==> src/rtl/multi_fifo_arbiter.sv <==
// multi_fifo_arbiter: merges N_CH source word FIFOs into one FIFO-style read
// port for out_fifo. The arbiter uses round-robin fairness, an optional
// priority channel, bounded bursts and per-channel enables. The merged
// read/empty/data path is combinational from the registered grant, so a
// granted word is presented with no extra pipeline stage.
module multi_fifo_arbiter #(
  parameter int N_CH      = 4,
  parameter int DSIZE     = 32,
  parameter int PRIO_CH   = N_CH - 1,
  parameter int MAX_BURST = 1,
  localparam int ID_W     = (N_CH > 1) ? $clog2(N_CH) : 1
) (
  input  logic                  BUS_CLK,
  input  logic                  BUS_RST,
  input  logic [N_CH-1:0]       CH_ENABLE,
  input  logic [N_CH-1:0]       CH_EMPTY,
  input  logic [N_CH*DSIZE-1:0] CH_DATA,
  output logic [N_CH-1:0]       CH_READ,
  input  logic                  FIFO_READ,
  output logic                  FIFO_EMPTY,
  output logic [DSIZE-1:0]      FIFO_DATA,
  output logic                  GRANT_VALID,
  output logic [ID_W-1:0]       GRANT_ID
);

  // An out-of-range PRIO_CH turns the priority override off entirely.
  localparam logic            PRIO_ON    = (PRIO_CH >= 0) && (PRIO_CH < N_CH);
  localparam int              PRIO_IDX   = PRIO_ON ? PRIO_CH : 0;
  localparam logic [ID_W-1:0] PRIO_ID    = ID_W'(PRIO_IDX);
  localparam logic [ID_W-1:0] LAST_ID    = ID_W'(N_CH - 1);
  localparam logic [7:0]      BURST_LAST = 8'(MAX_BURST - 1);

  logic            grant_valid;
  logic [ID_W-1:0] grant_id;
  logic [7:0]      burst_cnt;

  logic            next_valid;
  logic [ID_W-1:0] next_id;
  logic [7:0]      next_cnt;

  logic [N_CH-1:0] eligible;
  logic            leave_burst;
  logic            rearb;
  logic            prio_take;
  logic            rr_found;
  logic [ID_W-1:0] rr_id;
  int              rr_idx;

  // Decide whether to re-arbitrate this cycle and which channel wins.
  always_comb begin
    eligible    = CH_ENABLE & ~CH_EMPTY;
    leave_burst = grant_valid & FIFO_READ & (burst_cnt == BURST_LAST);
    rearb       = ~grant_valid | leave_burst |
                  (~FIFO_READ & (CH_EMPTY[grant_id] | ~CH_ENABLE[grant_id]));

    // The priority channel may not immediately re-take a grant it just
    // finished a full burst on, so other channels cannot be starved.
    prio_take   = PRIO_ON && eligible[PRIO_IDX] &&
                  !(leave_burst && (grant_id == PRIO_ID));

    // Round-robin starts just after the current grant and wraps at N_CH,
    // so the current channel is the last candidate examined.
    rr_found = 1'b0;
    rr_id    = grant_id;
    rr_idx   = 0;
    for (int k = 1; k <= N_CH; k++) begin
      rr_idx = int'(grant_id) + k;
      if (rr_idx >= N_CH) rr_idx = rr_idx - N_CH;
      if (!rr_found && eligible[ID_W'(rr_idx)]) begin
        rr_found = 1'b1;
        rr_id    = ID_W'(rr_idx);
      end
    end

    next_valid = grant_valid;
    next_id    = grant_id;
    next_cnt   = burst_cnt;
    if (rearb) begin
      next_cnt = 8'd0;
      if (prio_take) begin
        next_valid = 1'b1;
        next_id    = PRIO_ID;
      end else if (rr_found) begin
        next_valid = 1'b1;
        next_id    = rr_id;
      end else begin
        next_valid = 1'b0;
      end
    end else if (FIFO_READ) begin
      next_cnt = burst_cnt + 8'd1;
    end
  end

  // Grant state register; reset parks the pointer so the first search hits channel 0.
  always_ff @(posedge BUS_CLK) begin
    if (BUS_RST) begin
      grant_valid <= 1'b0;
      grant_id    <= LAST_ID;
      burst_cnt   <= 8'd0;
    end else begin
      grant_valid <= next_valid;
      grant_id    <= next_id;
      burst_cnt   <= next_cnt;
    end
  end

  // Steer the merged read port onto the granted channel.
  always_comb begin
    CH_READ = '0;
    for (int i = 0; i < N_CH; i++) begin
      CH_READ[i] = grant_valid & (grant_id == ID_W'(i)) & FIFO_READ;
    end
    FIFO_EMPTY  = ~grant_valid | CH_EMPTY[grant_id];
    FIFO_DATA   = grant_valid ? CH_DATA[int'(grant_id)*DSIZE +: DSIZE] : '0;
    GRANT_VALID = grant_valid;
    GRANT_ID    = grant_id;
  end

endmodule
==> config.mk <==
export PLATFORM = ihp-sg13g2
export DESIGN_NAME = multi_fifo_arbiter
export DESIGN_NICKNAME = d
export VERILOG_FILES = /design/src/rtl/multi_fifo_arbiter.sv
export SDC_FILE = /design/constraint.sdc
export NUM_CORES = 1
export LEC_CHECK = 0
export BUFFER_PORTS_ARGS = -buffer_cell sg13g2_buf_4
export CAP_MARGIN = 20
export CORE_MARGIN = 20
export CORE_UTILIZATION = 35
export DETAILED_ROUTE_END_ITERATION = 12
export PLACE_DENSITY = 0.8
export SETUP_SLACK_MARGIN = 0.15
export SYNTH_ARGS = -nofsm -noshare
export SYNTH_HDL_FRONTEND = slang
export SYNTH_SLANG_ARGS = --single-unit
==> constraint.sdc <==
create_clock -name BUS_CLK -period 1.5 [get_ports BUS_CLK]
set_clock_uncertainty 0.1 [all_clocks]
set_input_delay 0.15 -clock BUS_CLK [delete_from_list [all_inputs] [get_ports BUS_CLK]]
set_output_delay 0.15 -clock BUS_CLK [all_outputs]
set_load 0.02 [all_outputs]
==> ihp-sg13g2_excerpts/config.mk <==
# Excerpt of ihp-sg13g2/config.mk
# The design's config.mk overrides what is set with ?=.
export DONT_USE_CELLS += \
sg13g2_lgcp_1 \
sg13g2_sighold \
sg13g2_slgcp_1 \
sg13g2_dfrbp_2
export CORE_MARGIN ?= 17.5
export PLACE_DENSITY ?= 0.65
export MIN_ROUTING_LAYER    ?= Metal2
export MAX_ROUTING_LAYER    ?= Metal5
==> ihp-sg13g2_excerpts/tech.lef <==
# Excerpt of ihp-sg13g2/lef/sg13g2_tech.lef
LAYER Metal2
  TYPE ROUTING ;
  DIRECTION VERTICAL ;
  PITCH 0.48 ;
  WIDTH 0.20 ;
END Metal2
LAYER Metal3
  TYPE ROUTING ;
  DIRECTION HORIZONTAL ;
  PITCH 0.42 ;
  WIDTH 0.20 ;
END Metal3
LAYER Metal4
  TYPE ROUTING ;
  DIRECTION VERTICAL ;
  PITCH 0.48 ;
  WIDTH 0.20 ;
END Metal4
LAYER Metal5
  TYPE ROUTING ;
  DIRECTION HORIZONTAL ;
  PITCH 0.42 ;
  WIDTH 0.20 ;
END Metal5
# Excerpt of ihp-sg13g2/lef/sg13g2_stdcell.lef
SITE CoreSite
  CLASS CORE ;
  SIZE 0.48 BY 3.78 ;
END CoreSite
==> ihp-sg13g2_excerpts/setRC.tcl <==
# Excerpt of ihp-sg13g2/setRC.tcl
# Resistance in kohm and capacitance in pF, per um of wire. Final timing uses extracted values instead.
set_layer_rc -layer Metal2 -resistance 2.53519E-03 -capacitance 1.69121E-04
set_layer_rc -layer Metal3 -resistance 1.54329E-03 -capacitance 1.82832E-04
set_layer_rc -layer Metal4 -resistance 6.31424E-04 -capacitance 1.66454E-04
set_layer_rc -layer Metal5 -resistance 6.84051E-04 -capacitance 8.57431E-05
set_wire_rc -signal -resistance 2.07259E-03 -capacitance 1.73072E-04
set_wire_rc -clock -resistance 2.48603E-03 -capacitance 1.44812E-04
==> ihp-sg13g2_excerpts/cells.lib <==
/* Excerpt of the cell library that the flow read, with its values unchanged. It holds, for a
   selection of cell families, the type with the most total area after synthesis (run 1). Some cells
   of the worst setup path after synthesis (run 1) are included. Some of that path's arcs have their
   delay table, in full. Where several tables fit an arc's edges, the slowest sets its delay; tables
   that set no delay on this path are left out. Everything else is left out. */
/* ihp-sg13g2/lib/sg13g2_stdcell_typ_1p20V_25C.lib */
library (sg13g2_stdcell_typ_1p20V_25C) {
  delay_model : table_lookup;
  capacitive_load_unit (1,pf);
  leakage_power_unit : "1pW";
  time_unit : "1ns";
  voltage_unit : "1V";
  input_threshold_pct_fall : 50;
  input_threshold_pct_rise : 50;
  nom_temperature : 25;
  nom_voltage : 1.2;
  output_threshold_pct_fall : 50;
  output_threshold_pct_rise : 50;
  slew_lower_threshold_pct_fall : 20;
  slew_lower_threshold_pct_rise : 20;
  slew_upper_threshold_pct_fall : 80;
  slew_upper_threshold_pct_rise : 80;
  operating_conditions (sg13g2_stdcell_typ_1p20V_25C) {
    process : 1;
    temperature : 25;
    voltage : 1.2;
  }
  lu_table_template (TIMING_DELAY_7x7ds1) {
    variable_1 : input_net_transition;
    variable_2 : total_output_net_capacitance;
  }
  cell (sg13g2_and2_1) {
    area : 9.072;
    cell_leakage_power : 137.61;
    pin (X) {
      direction : "output";
      function : "(A*B)";
    }
    pin (A) {
      direction : "input";
      capacitance : 0.00254256;
      rise_capacitance : 0.00254437;
      fall_capacitance : 0.00254074;
    }
    pin (B) {
      direction : "input";
      capacitance : 0.00253612;
      rise_capacitance : 0.0025895;
      fall_capacitance : 0.00248274;
    }
  }
  cell (sg13g2_buf_4) {
    area : 14.5152;
    pin (X) {
      direction : "output";
      function : "A";
      timing () {
        related_pin : "A";
        timing_sense : positive_unate;
        timing_type : combinational;
        cell_rise (TIMING_DELAY_7x7ds1) {
          index_1 ("0.0186, 0.0966, 0.174, 0.3294, 0.6408, 1.263, 2.5074");
          index_2 ("0.001, 0.0936, 0.156, 0.2592, 0.432, 0.72, 1.2");
          values ( \
            "0.0708627, 0.146472, 0.190494, 0.262318, 0.382614, 0.582578, 0.915767", \
            "0.112562, 0.189354, 0.233147, 0.305124, 0.425221, 0.625319, 0.958699", \
            "0.142069, 0.221334, 0.264958, 0.336668, 0.456993, 0.657009, 0.989728", \
            "0.186016, 0.270647, 0.313167, 0.384914, 0.504516, 0.704125, 1.03711", \
            "0.250398, 0.343617, 0.387176, 0.458528, 0.576566, 0.774763, 1.10751", \
            "0.343592, 0.452729, 0.497676, 0.567669, 0.685707, 0.882699, 1.21466", \
            "0.476174, 0.609273, 0.659483, 0.731131, 0.84833, 1.04444, 1.3752" \
          );
        }
      }
    }
    pin (A) {
      direction : "input";
      capacitance : 0.00370215;
      rise_capacitance : 0.0038592;
      fall_capacitance : 0.00354511;
    }
  }
  cell (sg13g2_dfrbpq_1) {
    area : 48.9888;
    cell_leakage_power : 510.516;
    pin (Q) {
      direction : "output";
      function : "IQ";
      timing () {
        related_pin : "CLK";
        timing_sense : non_unate;
        timing_type : rising_edge;
        cell_rise (TIMING_DELAY_7x7ds1) {
          index_1 ("0.0186, 0.0966, 0.174, 0.3294, 0.6408, 1.263, 2.5074");
          index_2 ("0.001, 0.0234, 0.039, 0.0648, 0.108, 0.18, 0.3");
          values ( \
            "0.156312, 0.221556, 0.264872, 0.336742, 0.456284, 0.655461, 0.98727", \
            "0.193883, 0.259702, 0.303134, 0.374646, 0.494267, 0.693571, 1.02603", \
            "0.219552, 0.28525, 0.328671, 0.400172, 0.519756, 0.718981, 1.05283", \
            "0.258003, 0.323679, 0.367198, 0.438686, 0.558207, 0.75734, 1.0894", \
            "0.313349, 0.378983, 0.422406, 0.494019, 0.613563, 0.812697, 1.14462", \
            "0.389671, 0.455303, 0.498808, 0.570266, 0.689911, 0.889149, 1.22102", \
            "0.492522, 0.55849, 0.601935, 0.673454, 0.793027, 0.992345, 1.32417" \
          );
        }
      }
    }
    pin (CLK) {
      direction : "input";
      capacitance : 0.00276968;
      rise_capacitance : 0.00296935;
      fall_capacitance : 0.00253673;
    }
    pin (D) {
      direction : "input";
      capacitance : 0.00141962;
      rise_capacitance : 0.00140953;
      fall_capacitance : 0.00142972;
    }
    pin (RESET_B) {
      direction : "input";
      capacitance : 0.00508666;
      rise_capacitance : 0.00509659;
      fall_capacitance : 0.00507838;
    }
    ff (IQ,IQN) {
      clear : "RESET_B'";
      clocked_on : "CLK";
      next_state : "D";
    }
  }
  cell (sg13g2_mux4_1) {
    area : 38.1024;
    cell_leakage_power : 464.975;
    pin (X) {
      direction : "output";
      function : "(A0*(!S0*!S1))+(A1*(S0*!S1))+(A2*(!S0*S1))+(A3*(S0*S1))";
      timing () {
        related_pin : "S0";
        timing_sense : negative_unate;
        timing_type : combinational;
        when : "(A2 * !A3 * S1)";
        cell_fall (TIMING_DELAY_7x7ds1) {
          index_1 ("0.0186, 0.0966, 0.174, 0.3294, 0.6408, 1.263, 2.5074");
          index_2 ("0.001, 0.0234, 0.039, 0.0648, 0.108, 0.18, 0.3");
          values ( \
            "0.194835, 0.275779, 0.316005, 0.376246, 0.473544, 0.633285, 0.898353", \
            "0.234428, 0.315231, 0.355565, 0.416041, 0.513167, 0.672991, 0.938279", \
            "0.259685, 0.3404, 0.380296, 0.440952, 0.538142, 0.697789, 0.963171", \
            "0.296848, 0.377372, 0.417106, 0.477745, 0.574825, 0.734406, 0.999884", \
            "0.352369, 0.433161, 0.472763, 0.533236, 0.630368, 0.789764, 1.05485", \
            "0.432988, 0.514317, 0.554269, 0.61458, 0.711835, 0.871289, 1.13639", \
            "0.545097, 0.628162, 0.66899, 0.729649, 0.827378, 0.987331, 1.25271" \
          );
        }
      }
    }
    pin (A0) {
      direction : "input";
      capacitance : 0.0027824;
      rise_capacitance : 0.00282588;
      fall_capacitance : 0.00273892;
    }
    pin (A1) {
      direction : "input";
      capacitance : 0.00275974;
      rise_capacitance : 0.00280055;
      fall_capacitance : 0.00271894;
    }
    pin (A2) {
      direction : "input";
      capacitance : 0.00278105;
      rise_capacitance : 0.0028228;
      fall_capacitance : 0.0027393;
    }
    pin (A3) {
      direction : "input";
      capacitance : 0.00284281;
      rise_capacitance : 0.00288339;
      fall_capacitance : 0.00280222;
    }
    pin (S0) {
      direction : "input";
      capacitance : 0.00824878;
      rise_capacitance : 0.00983066;
      fall_capacitance : 0.0066669;
    }
    pin (S1) {
      direction : "input";
      capacitance : 0.00501805;
      rise_capacitance : 0.0050733;
      fall_capacitance : 0.0049628;
    }
  }
  cell (sg13g2_nor2_2) {
    area : 10.8864;
    cell_leakage_power : 165.861;
    pin (Y) {
      direction : "output";
      function : "!(A+B)";
    }
    pin (A) {
      direction : "input";
      capacitance : 0.00580332;
      rise_capacitance : 0.0057576;
      fall_capacitance : 0.00584904;
    }
    pin (B) {
      direction : "input";
      capacitance : 0.00560432;
      rise_capacitance : 0.00575112;
      fall_capacitance : 0.00545751;
    }
  }
}
After elaboration in Yosys (flattened, before gate mapping)
Cells that the tools add are included.

Flip-flop bits (word level): 11. Bits in latches: 0. RAM bits: 0. Memory bits (read-only): 0. Input port bits: 139. Output and inout bits: 40. Word-level logic and storage cells: 93. Memories: 0.

$add $sub $neg: 9. $mul: 0. Div/mod/pow operators: 0. Magnitude comparators: 9. Equal/unequal tests: 3. Shift-type cells: 1. Muxes and demuxes: 33. Bitwise gates (word level): 20. Reductions and logical operators: 15.

Operators by type and width (number): $shiftx A128 B8 Y32 (1); $mux W32 (1); $mux W2 (10); $lt A2 B4 Y1 const B (4); $mux W1 (16); $bmux W1 S2 (6); $and A1 B1 Y1 (11); $ge A3 B3 Y1 const B (3); $add A8 B1 Y8 const B (1); $logic_not A8 Y1 (1); $sub A2 B1 Y2 const B (4); $add A2 B2 Y3 const B (2); $logic_and A1 B1 Y1 (5); $reduce_bool A5 Y1 (1); $add A2 B3 Y4 const B (1); $and A4 B4 Y4 (1); $eq A2 B2 Y1 const B (2); $ge A4 B3 Y1 const B (1); $logic_not A1 Y1 (4); $not A4 Y4 (1); $or A1 B1 Y1 (4); $add A2 B1 Y3 const B (1); $lt A2 B3 Y1 const B (1); $not A1 Y1 (3); 5 further kinds (5).

Depth between registers and ports, before layout
Gate-level depths: netlist (run 1).

Word-level depth: 18. Depth in mapped cells: 7. Gate-level depth less buffers: 6.

Worst setup path before layout (run 1)
No wires, ideal clock.

Path type: register to output. From: register grant_id[0] (netlist: GRANT_ID[0]). To: output port FIFO_DATA[10]. Data arrival time: 1.028 ns. Slack: 0.222 ns. Cell stages (with the launch flop): 6. Path buffers: 3. Cell sequence: dfrbpq_1 buf_4 buf_4 buf_8 mux4_1 and2_1.

Longest elaborated chain between the ends: 2.

RTL lines: start, declared (line 34) `logic [ID_W-1:0] grant_id;`; start signal, assigned (line 102) `grant_id <= next_id;`; $shiftx A128 B8 Y32 (line 114) `FIFO_DATA = grant_valid ? CH_DATA[int'(grant_id)*DSIZE +: DSIZE] : '0;`; $mux W32 (line 114); end, declared (line 21) `output logic [DSIZE-1:0] FIFO_DATA,`.

No other way between the ends.

Worst setup path in the final report (run 1)
From: register burst_cnt[5]. To: register grant_id[1] (netlist: GRANT_ID[1]).

Longest elaborated chain between the ends: 7. Elaborated cells on any way between the ends: 11. Those cells by class: 1 x mux; 3 x bitwise; 7 x reduce/logical.

RTL lines: start, declared (line 35) `logic [7:0] burst_cnt;`; start signal, assigned (line 103) `burst_cnt <= next_cnt;`; $logic_not A8 Y1 * (line 52) `leave_burst = grant_valid & FIFO_READ & (burst_cnt == BURST_LAST);`; $and A1 B1 Y1 * (line 52); $logic_and A1 B1 Y1 (line 59) `!(leave_burst && (grant_id == PRIO_ID));`; $logic_not A1 Y1 (line 59); $logic_and A1 B1 Y1 (line 58) `prio_take = PRIO_ON && eligible[PRIO_IDX] &&`; $reduce_bool A5 Y1 (no line) / $reduce_bool A2 Y1 (equally long branches); $reduce_and A3 Y1 (no line).

Every way passes the cells marked *; elsewhere a longest branch is shown, timed or not. A chain may end at the register's enable or synchronous reset.

Use of the excerpt's cells after synthesis (run 1)
Instances and area: mux4_1 (number 33, total area 1257.4 um^2); dfrbpq_1 (number 11, total area 538.9 um^2); and2_1 (number 33, total area 299.4 um^2); nor2_2 (number 8, total area 87.1 um^2); buf_4 (number 3, total area 43.5 um^2); types not in the excerpt (28) (number 83, total area 872.7 um^2); all cells (number 171, total area 3099.0 um^2).

Worst setup path after synthesis (run 1), arc by arc
No wires, ideal clock.

Path type: register to output. Clock arrival at the launching flip-flop: 0.0000 ns.

Arcs: dfrbpq_1 (timing arc CLK to Q, edges rise to rise, slew at the input 0.0000 ns, fanout 6, output load 0.0339 pF, arc delay 0.2416 ns); buf_4 (timing arc A to X, edges rise to rise, slew at the input 0.1451 ns, fanout 10, output load 0.0302 pF, arc delay 0.1558 ns); buf_4 (timing arc A to X, edges rise to rise, slew at the input 0.0517 ns, fanout 10, output load 0.0833 pF, arc delay 0.1562 ns); buf_8 (timing arc A to X, edges rise to rise, slew at the input 0.0975 ns, fanout 10, output load 0.0983 pF, arc delay 0.1327 ns); mux4_1 (timing arc S0 to X, edges rise to fall, slew at the input 0.0636 ns, fanout 1, output load 0.0025 pF, arc delay 0.2230 ns); and2_1 (timing arc B to X, edges fall to fall, slew at the input 0.0382 ns, fanout 1, output load 0.0200 pF, arc delay 0.1186 ns).

Data arrival time: 1.0278 ns. Data required time: 1.2500 ns. Slack: 0.2222 ns.

==> results of run 1 <==
-- through the flow --
step	setup WS (ps)	instance area (µm²)	utilization, %	hold slack (ps)
4_1_cts	126.9	5886	69.32	20.16
5_1_grt	83.39	5942	69.98	23.07
3_3_place_gp	185.9	5753	67.76	202.6
2_1_floorplan	222.2	3172	-	105.9
6_report	171.4	5942	69.98	25.00
3_5_place_dp	136.7	5753	67.76	202.4
-- flip-flops by register name, summed over array words and instances (netlist names) --
register / flops
GRANT_ID: 2
burst_cnt: 8
GRANT_VALID: 1
-- routing by layer --
layer	part of all wire, %	track usage, %	vias up
Metal5	0	0	-
Metal4	1.6	0.1598	0
Metal3	46	13.75	32
Metal2	53	23.39	863
Metal1	-	-	1078
-- logic make-up after synthesis --
family	Yosys count	share of synthesized area, %
AOI/OAI and AO/OA	12	3.980
xor gates and xnor gates	8	3.747
buffers and inverters	19	6.031
DFF	11	17.39
muxes	35	41.75
other	1	0.2342
and+or+nand+nor	85	26.87
-- worst reg2reg max path, stage by stage (launching register included) --
cell and delay, ps:
dfrbpq_1 210, nor4_2 150, nand4_1 160, buf_1 120
nand3_1 90, buf_1 100, nand4_1 130, a21o_1 160
-- power by group --
group	total, mW	switching, mW	internal, mW
logic	0.992	0.345	0.647
clock network	0.140	0.0642	0.0755
registers	0.412	0.00770	0.405
-- placed cells by master (no fill, tap or decap), types with 3 or more instances in the layout --
master      n
buf_4     185
nor2_1      4
buf_1      10
nand2_1     8
tiehi      11
dfrbpq_1    9
mux4_1     33
inv_1       6
nand3_1     7
and2_1     33
buf_8       5
xor2_1      3
o21ai_1     6
buf_2       4
xnor2_1     5
nand4_1     4
nor2_2      9
-- repair_timing --
| item | in CTS | in global routing |
|---|---|---|
| setup buffers | 1 | 2 |
| setup endpoints to repair | 40 | 41 |
| gates cloned | 0 | 0 |
| resized for setup | 18 | 9 |
| pin swaps | 1 | 1 |
-- cells in the mapped netlist --
cell type / instances / area, µm²
nand2_1: 9 / 65.32
nor2b_1: 2 / 18.14
and2_1: 33 / 299.4
a21o_1: 2 / 25.40
buf_8: 2 / 47.17
nand3b_1: 2 / 25.40
inv_1: 5 / 27.22
buf_2: 2 / 18.14
or4_1: 1 / 14.52
xor2_1: 3 / 43.55
a21oi_1: 2 / 18.14
nand4_1: 4 / 43.55
or3_1: 1 / 12.70
mux4_1: 33 / 1257
nor4_2: 2 / 43.55
tiehi: 1 / 7.258
xnor2_1: 5 / 72.58
o21ai_1: 6 / 54.43
nor2b_2: 2 / 25.40
nor2_1: 5 / 36.29
buf_4: 3 / 43.55
nand3_1: 7 / 63.50
nand2b_2: 2 / 29.03
a221oi_1: 1 / 14.52
dfrbpq_1: 11 / 538.9
buf_1: 7 / 50.80
a22oi_1: 1 / 10.85
nor2_2: 8 / 87.09
mux2_1: 2 / 36.29
or2_1: 2 / 18.14
nand2b_1: 2 / 18.14
or3_2: 1 / 14.52
nor3_1: 2 / 18.14
-- final cells by class --
class / count / area share [%]
Sequential cell: 11 / 9.130
Multi-Input combinational cell: 140 / 39.97
Inverter: 5 / 0.4580
Tie cell: 11 / 1.344
Clock buffer: 3 / 0.7328
Clock inverter: 1 / 0.09160
Timing Repair Buffer: 201 / 48.27
-- worst max-delay path by stage --
stage / from / to / cells past startpoint
after floorplan: GRANT_ID[0] / FIFO_DATA[10] / 5
after global placement: GRANT_ID[0] / burst_cnt[5] / 7
after detailed placement: GRANT_ID[0] / burst_cnt[6] / 7
after CTS: GRANT_ID[1] / FIFO_DATA[29] / 5
after global routing: GRANT_ID[0] / GRANT_ID[1] / 8
final: burst_cnt[5] / GRANT_ID[1] / 7
==> metrics.cfg, run 1 <==
[outcome]
outcome = finished, final reports clean

[clock_tree]
clkTransAtPathRegs_ps = 40
cts_buffer_depth = 2
hold_buffers = 0
cts_root_buffer = buf_4
numCtsBuffers = 3
clock_sinks = 11
cts_tree = built
htreeDepth = 1
clock_latency_ps = 170

[sta]
rsz0062_at_grt = no
fin_crit_sh_pct = 88.57
worstMarginPinSlew_ps = 170.2
fmax_mhz = 752.7
min_period_ps = 1329
slew_viol_final = 0
max_slew_margin_pct = 93.21
finalHoldViolCount = 0
setup_viol = 0
fanout_violations = 0
tns_ps = 0

[worst_setup_path]
crit_slowest_cell = dfrbpq_1
regToRegSetupSlack_ps = 170
r2r-start = burst_cnt[5]
cp.required_ps = 1460
crit_arrival_ps = 1290
startpoint_type = flip-flop
worstSetupPathType = reg2reg
slowest_delay_ps = 210
cp_top_family = simple AND/OR/NAND/NOR gates
reg2reg_to = GRANT_ID[1]
crit_buf_inv = 2
r2r_cells = 7
critPathCaptureType = flip-flop
path_cells = nor4_2, nand4_1, buf_1, nand3_1, buf_1, nand4_1, a21o_1
crit_fanout = 3

[hold_path]
hold_end = GRANT_VALID
whs_path_depth = 2
hold_path.class = in2reg
hold_start = BUS_RST

[floorplanning]
pin_count = 179
die_h_um = 134.1
core_area_mm2 = 0.008491
start_util_pct = 36.50
die-area_mm2 = 0.01798
nWellTaps = 0
die_w_um = 134.1
rows = 24

[detailed_routing]
drt_wl_total_mm = 12.33
dr.pass1.iters = 4
post_drt_wl_per_cell_um = 33.15
drc = 0
dr_total_vias = 1973
route.metal3.wl_mm = 5.620
via_per_inst = 5.304
drtAntennaViolNets = 0
wl_metal4_um = 201
first_iter_violations = 115
wirelength_metal2_mm = 6.508

[layout]
finalNetCount = 512
syn_to_final_growth_pct = 91.74
register_area_um2 = 542.5
antenna_cells = 0
instances_no_fill = 372
multi_input_comb_area_mm2 = 0.002375
fillCellCount = 425
layout-drive-gt1-share_pct = 57.53

[placement]
port_buffers = 178
dp.cells = 365
place_hpwl_mm = 11.16
gp_congestion = 0.6084

[global_route]
grt_max_degree = 9
antenna_found_initial = 0
grt_use_total_pct = 9.011
grt_pass1_wl_mm = 17.16
grt_pass1_vias = 2035
grt_overflow = 0

[logic_synthesis]
synthCells = 171
synth_area_mm2 = 0.003099
syn_area_per_cell_um2 = 18.12
synth_cell_type_count = 33
synth-seq-cells = 11
seq_area_frac_synth_pct = 17.39
yosys_warnings = 1

[run]
drv_cap = 0

[power]
power_mw = 1.544
power_leakage_nw = 221.3
ir_drop_mv = 3.254
powerDensity_mw_per_mm2 = 259.9

No activity file was read; power rests on OpenSTA's default activity.
==> run 2: changes to the inputs <==
- ABC_AREA: unset -> 1
- PLACE_DENSITY: 0.8 -> 0.85
==> run 2 against run 1 <==
Total power increased by 82%. Sequential power rose by 16%. Worst hold slack got worse by 18 ps. Setup slack better by 21 ps. Critical path depth shrank 2. Die area fell by 11%. Critical path type is now reg2out. Sequential share of layout area rose by 0.64 points. Global-route usage rose by 1.9 points. Register-to-register slack gained 30 ps.
==> metrics.cfg, run 2 <==
[clock_tree]
htreeDepth = 1  ; unchanged
cts_tree = built
clock_latency_ps = 170  ; about the same
numCtsBuffers = 3  ; unchanged
cts_buffer_depth = 2  ; unchanged
cts_root_buffer = buf_4
clkTransAtPathRegs_ps = 40  ; about the same
clock_sinks = 11  ; unchanged

[power]
power_mw = 2.813  ; +82%
power_leakage_nw = 160.0  ; -28%
powerDensity_mw_per_mm2 = 506.9  ; +95%
ir_drop_mv = 5.288  ; +63%

[placement]
dp.cells = 444  ; +22%
port_buffers = 178  ; unchanged
place_hpwl_mm = 12.28  ; +10%
gp_congestion = 0.6079  ; about the same

[floorplanning]
core_area_mm2 = 0.007185  ; -15%
pin_count = 179  ; unchanged
nWellTaps = 0  ; unchanged
die_w_um = 126.8  ; -5.4%
rows = 22  ; -8.3%
start_util_pct = 36.72  ; +0.22 points
die_h_um = 126.8  ; -5.4%
die-area_mm2 = 0.01608  ; -11%

[sta]
hold_ws_ps = 7.420  ; -17.58 ps
min_period_ps = 1308  ; -20.70 ps
tns_ps = 0  ; unchanged
worstMarginPinSlew_ps = 155.2  ; -15.01 ps
setup_viol = 0  ; unchanged
fanout_violations = 0  ; unchanged
fin_crit_sh_pct = 87.19  ; -1.4 points
max_slew_margin_pct = 93.81  ; +0.60 points
finalHoldViolCount = 0  ; unchanged
rsz0062_at_grt = yes
fmax_mhz = 764.6  ; +1.6%
slew_viol_final = 0  ; unchanged

[layout]
final_core_util_pct = 77.25  ; +7.3 points
fillCellCount = 346  ; -19%
layout-drive-gt1-share_pct = 49.67  ; -7.9 points
final_cell_mix = buf_4, a22oi_1, a21oi_1
regMostFlops = burst_cnt
antenna_cells = 0  ; unchanged
instances_no_fill = 449  ; +21%
syn_to_final_growth_pct = 110.4
finalNetCount = 589  ; +15%
largest_reg_flops = 8  ; unchanged
final_common_cell = buf_4

[detailed_routing]
drtAntennaViolNets = 0  ; unchanged
via_per_inst = 5.677  ; +7.0%
wirelength_metal2_mm = 6.571  ; +0.97%
dr.pass1.iters = 4  ; unchanged
dr.max_layer_used = Metal4
dr_total_vias = 2549  ; +29%
drt_wl_total_mm = 13.39  ; +8.6%
wl_metal4_um = 417  ; +110%
route.metal3.wl_mm = 6.398  ; +14%
post_drt_wl_per_cell_um = 29.81  ; -10%
first_iter_violations = 155  ; +35%
drc = 0  ; unchanged

[worst_setup_path]
crit_arrival_ps = 1060  ; -230 ps
path_common_cell = buf_1
r2r-start = GRANT_ID[0]
slowest_delay_ps = 210  ; about the same
cp.required_ps = 1250  ; -210 ps
critPathCaptureType = primary output
path_cells = inv_1, buf_1, buf_1, a21oi_1, buf_4
startpoint = GRANT_VALID
cp_top_family = buffers and inverters
startpoint_type = flip-flop
crit_buf_inv = 4  ; +2
worstSetupPathType = reg2out
crit_slowest_cell = dfrbpq_1
crit_fanout = 7  ; +4

[global_route]
grt_use_total_pct = 10.93  ; +1.9 points
grt_overflow = 0  ; unchanged
grt_pass1_wl_mm = 18.84  ; +9.8%
antenna_found_initial = 0  ; unchanged
grt_pass1_vias = 2454  ; +21%
grt_max_degree = 9  ; unchanged

[run]
drv_cap = 0  ; unchanged

[logic_synthesis]
syn_area_per_cell_um2 = 10.90  ; -40%
yosys-top-cells-area = a22oi_1, dfrbpq_1, a21oi_1
synthDominantCellAreaShare_pct = 26.75  ; -14 points
synthTopCellsByCount = a22oi_1, a21oi_1, nand2_1, inv_1, nor2_1
yosysMostFrequentCell = a22oi_1
synth_compound_area_share_pct = 41.07  ; +37 points
yosys.area_share.simple_pct = 27.19  ; +0.32 points
synth_comb_area_leader = compound AO/OA/AOI/OAI gates
yosys_warnings = 1  ; unchanged
synth_cell_type_count = 25  ; -24%
synthCells = 242  ; +42%
synth-xor-area-share_pct = 0.5507  ; -3.2 points
yosysTopAreaCell = a22oi_1
synth-seq-cells = 11  ; unchanged
synthMuxAreaShare_pct = 0  ; -42 points
synth_ff_type = dfrbpq_1
seq_area_frac_synth_pct = 20.45  ; +3.1 points
synth_area_mm2 = 0.002638  ; -15%

[hold_path]
hold_start = BUS_RST
hold_path.class = in2reg

[outcome]
outcome = finished, final reports clean

run 2: changes by cell type in the layout (fill, tap and decap cells not counted), sizes merged, moves of 3 or more:
cell	delta
a22oi	+64
xnor2	-4
a21oi	+35
nand2	+23
buf	+10
nor2	+5
xor2	-3
mux4	-33
and2	-30
o21ai	-5
inv	+15
nand3	+9
nor3	+6
run 2: final cells by class:
cell class	instances	area [µm²]	share of cell area, %
tie	11	79.83	1.438
multi-input combinational	192	1849	33.31
clock inverter	1	5.443	0.09807
inverter	20	127.0	2.288
timing repair buffer	211	2903	52.30
sequential	11	542.5	9.774
clock buffer	3	43.55	0.7846
run 2: timing repair:
item                       4_1_cts  5_1_grt
setup buffers                    0        1
hold buffers                     0        0
setup endpoints to repair       33       40
gates resized for setup         16       27
pin swaps                        0        1
run 2: final timing paths:
path / endpoint / slack, ps / depth (start not counted)
worst min register to register: burst_cnt[0] / 220 / 2
worst min-delay path: GRANT_VALID / 7 / 2
worst max register to register: GRANT_ID[0] / 200 / 9
worst max-delay path: FIFO_DATA[1] / 190 / 5
run 2: layer usage:
layer / vias to the layer above / track usage [%]
Metal1: 1311 / -
Metal2: 1184 / 26.85
Metal3: 54 / 17.94
Metal4: 0 / 0
Metal5: - / 0
run 2: per-stage QoR:
step / instance area (µm²) / setup WS (ps)
global placement: 5363 / 192.0
finish: 5550 / 192.1
floorplan: 2711 / 257.1
CTS: 5447 / 150.6
detailed placement: 5363 / 176.6
global route: 5550 / 117.8
run 2: where the power goes:
| group | switching (mW) | total, mW | internal [mW] |
|---|---|---|---|
| clock | 0.0654 | 0.141 | 0.0755 |
| combinational | 1.18 | 2.19 | 1.02 |
| sequential | 0.0342 | 0.478 | 0.443 |
run 2: logic make-up (layout without fill, tap and decap cells):
family / count (synthesis) / count (layout)
AOI/OAI and AO/OA: 105 / 105
other: 1 / 11
xor gates and xnor gates: 1 / 1
DFF: 11 / 11
buffers and inverters: 38 / 235
and+or+nand+nor: 86 / 86
==> run 3: changes to the inputs <==
- CORE_UTILIZATION: 35 -> 38
- CTS_CLUSTER_DIAMETER: unset -> 200
- PLACE_DENSITY: 0.85 -> 0.9
- clock period: 1.5 -> 1.4 ns (I/O delays scaled with it)
==> run 3 against run 2 <==
The run now ends with setup timing unresolved. First-iteration DRC count increased to 2.9 times the previous value. Sequential cell count unchanged. Register-to-register slack got worse by 330 ps. Sequential power increased by 8.4%. Setup slack got worse by 330 ps. Global-route usage increased by 2.2 points. Critical endpoint is now GRANT_ID[0]. Largest cell class unchanged. Highest routed layer is now Metal5.
==> metrics.cfg, run 3 (same netlist as run 2, synthesis figures left out) <==
[worst_setup_path]
crit_arrival_ps = 1490  ; +430 ps
startpoint = burst_cnt[1]
startpoint_type = flip-flop
critPathCaptureType = flip-flop
cp.required_ps = 1350  ; +100 ps
worstSetupPathType = reg2reg
r2r-start = burst_cnt[1]
crit_fanout = 3  ; -4

[layout]
antenna_cells = 0  ; unchanged
stdcell_area_mm2 = 0.006031  ; +8.7%
layout-drive-gt1-share_pct = 52.79  ; +3.1 points
final_cell_mix = buf_4, a22oi_1, a21oi_1
final_common_cell = buf_4
largest_reg_flops = 8  ; unchanged
regMostFlops = burst_cnt
finalNetCount = 606  ; +2.9%
syn_to_final_growth_pct = 128.6

[placement]
place_hpwl_mm = 13.45  ; +9.5%
gp_congestion = 0.7447  ; +23%
placed_cell_area_mm2 = 0.005441  ; +1.5%
port_buffers = 178  ; unchanged

[global_route]
grt_overflow = 0  ; unchanged
grt_use_metal3_pct = 21.06  ; +3.1 points
antenna_found_initial = 0  ; unchanged
grt_max_degree = 9  ; unchanged
grt_pass1_vias = 2541  ; +3.5%
use_metal2_pct = 33.03  ; +6.2 points
grt_use_total_pct = 13.16  ; +2.2 points
grt_pass1_wl_mm = 21.59  ; +15%
busiest_layer = Metal2
grt_use_metal4_pct = 0  ; unchanged

[sta]
slew_viol_final = 0  ; unchanged
fin_crit_sh_pct = 109.5
worstMarginPinSlew_ps = 279.3  ; +124.1 ps
fanout_violations = 0  ; unchanged
setup_ws_ps = -133.5  ; -325.6 ps
rsz0062_at_grt = yes
tns_ps = -716.2  ; -716.2 ps
max_slew_margin_pct = 88.86  ; -5.0 points
min_period_ps = 1533
setup_viol = 15  ; +15
fmax_mhz = 652.1
finalHoldViolCount = 0  ; unchanged

[hold_path]
hold_path.class = in2reg
hold_start = BUS_RST

[floorplanning]
pin_count = 179  ; unchanged
rows = 21  ; -4.5%
nWellTaps = 0  ; unchanged
die-area_mm2 = 0.01521  ; -5.4%
die_w_um = 123.3  ; -2.8%
core_area_mm2 = 0.006592  ; -8.3%
die_h_um = 123.3  ; -2.8%
start_util_pct = 40.02  ; +3.3 points

[outcome]
violations = setup timing
outcome = finished with violations

[detailed_routing]
drtAntennaViolNets = 0  ; unchanged
first_iter_violations = 450  ; +190%
post_drt_wl_per_cell_um = 40.12  ; +35%
dr_total_vias = 3247  ; +27%
wl_metal4_mm = 2.602  ; +520%
dr.pass1.iters = 5  ; +1
drt_wl_total_mm = 18.70  ; +40%
via_per_inst = 6.968  ; +23%
route.metal3.wl_mm = 7.966  ; +25%
wirelength_metal2_mm = 8.063  ; +23%
drc = 0  ; unchanged

[clock_tree]
cts_tree = built
clkTransAtPathRegs_ps = 50  ; about the same
cts_buffer_depth = 2  ; unchanged
clock_sinks = 11  ; unchanged
cts_root_buffer = buf_4
numCtsBuffers = 3  ; unchanged
htreeDepth = 1  ; unchanged
clock_latency_ps = 170  ; about the same

[power]
ir_drop_mv = 15.96  ; +200%
power_leakage_nw = 123.5  ; -23%
power_mw = 3.723  ; +32%
powerDensity_mw_per_mm2 = 617.2  ; +22%

[run]
drv_cap = 0  ; unchanged

-- run 3: cell types whose count changed in the layout (fill, tap and decap cells not counted), moves of 5 or more --
cell | previous run | this run
nor3_2 | 0 | 5
nor3_1 | 8 | 3
nand2_2 | 8 | 13
buf_8 | 0 | 21
a21oi_1 | 36 | 29
buf_1 | 13 | 23
a21oi_2 | 1 | 8
buf_4 | 189 | 179
nand2_1 | 24 | 19
buf_2 | 12 | 7
-- run 3: where the power goes --
part / internal, mW / switching, mW / total (mW)
Combinational: 1.43 / 1.62 / 3.05
Clock: 0.0811 / 0.0758 / 0.157
Sequential: 0.475 / 0.0432 / 0.518
Total: 1.99 / 1.74 / 3.72
-- run 3: final timing paths --
kind	end	slack, ps	cells past startpoint
setup / recovery	GRANT_ID[0]	-130	9
hold / removal	GRANT_ID[0]	80	3
setup reg to reg	GRANT_ID[0]	-130	9
hold reg to reg	burst_cnt[3]	220	2
-- run 3: timing repair --
item | 4_1_cts | 5_1_grt
pin swaps | 6 | 20
hold buffers | 1 | 0
hold endpoints to repair | 1 | 0
setup buffers | 8 | 11
gates resized for setup | 32 | 40
setup endpoints to repair | 45 | 43
-- run 3: cell type report --
class                           instances  area [µm²]
Inverter                               20       132.5
Fill cell                             176       560.7
Tie cell                               11       79.83
Clock inverter                          1       5.443
Timing Repair Buffer                  228        3297
Clock buffer                            3       43.55
Multi-Input combinational cell        192        1931
Sequential cell                        11       542.5
-- run 3: metrics by stage --
stage,std cells,utilization (%),worst slack (ps),hold WS [ps]
floorplan,252,-,157.1,92.72
global placement,442,82.55,90.97,182.1
detailed placement,442,82.55,19.43,178.0
CTS,455,86.32,44.07,60.28
global route,466,91.49,-204.9,80.95
finish,466,91.49,-133.5,80.09
-- run 3: critical path: stages (launching register included) --
cell and delay [ps]:
dfrbpq_1 210, nor2_1 110, nand2_1 90, nor4_1 260, nand2_1 180, nand2b_1 150, nand2b_1 100, nand3_1 70
nor2b_1 40, nand2b_1 90
-- run 3: metal layers --
| layer | vias to the layer above | part of all wire [%] |
|---|---|---|
| Metal1 | 1344 | - |
| Metal2 | 1531 | 43 |
| Metal3 | 362 | 43 |
| Metal4 | 10 | 14 |
| Metal5 | - | 0.34 |
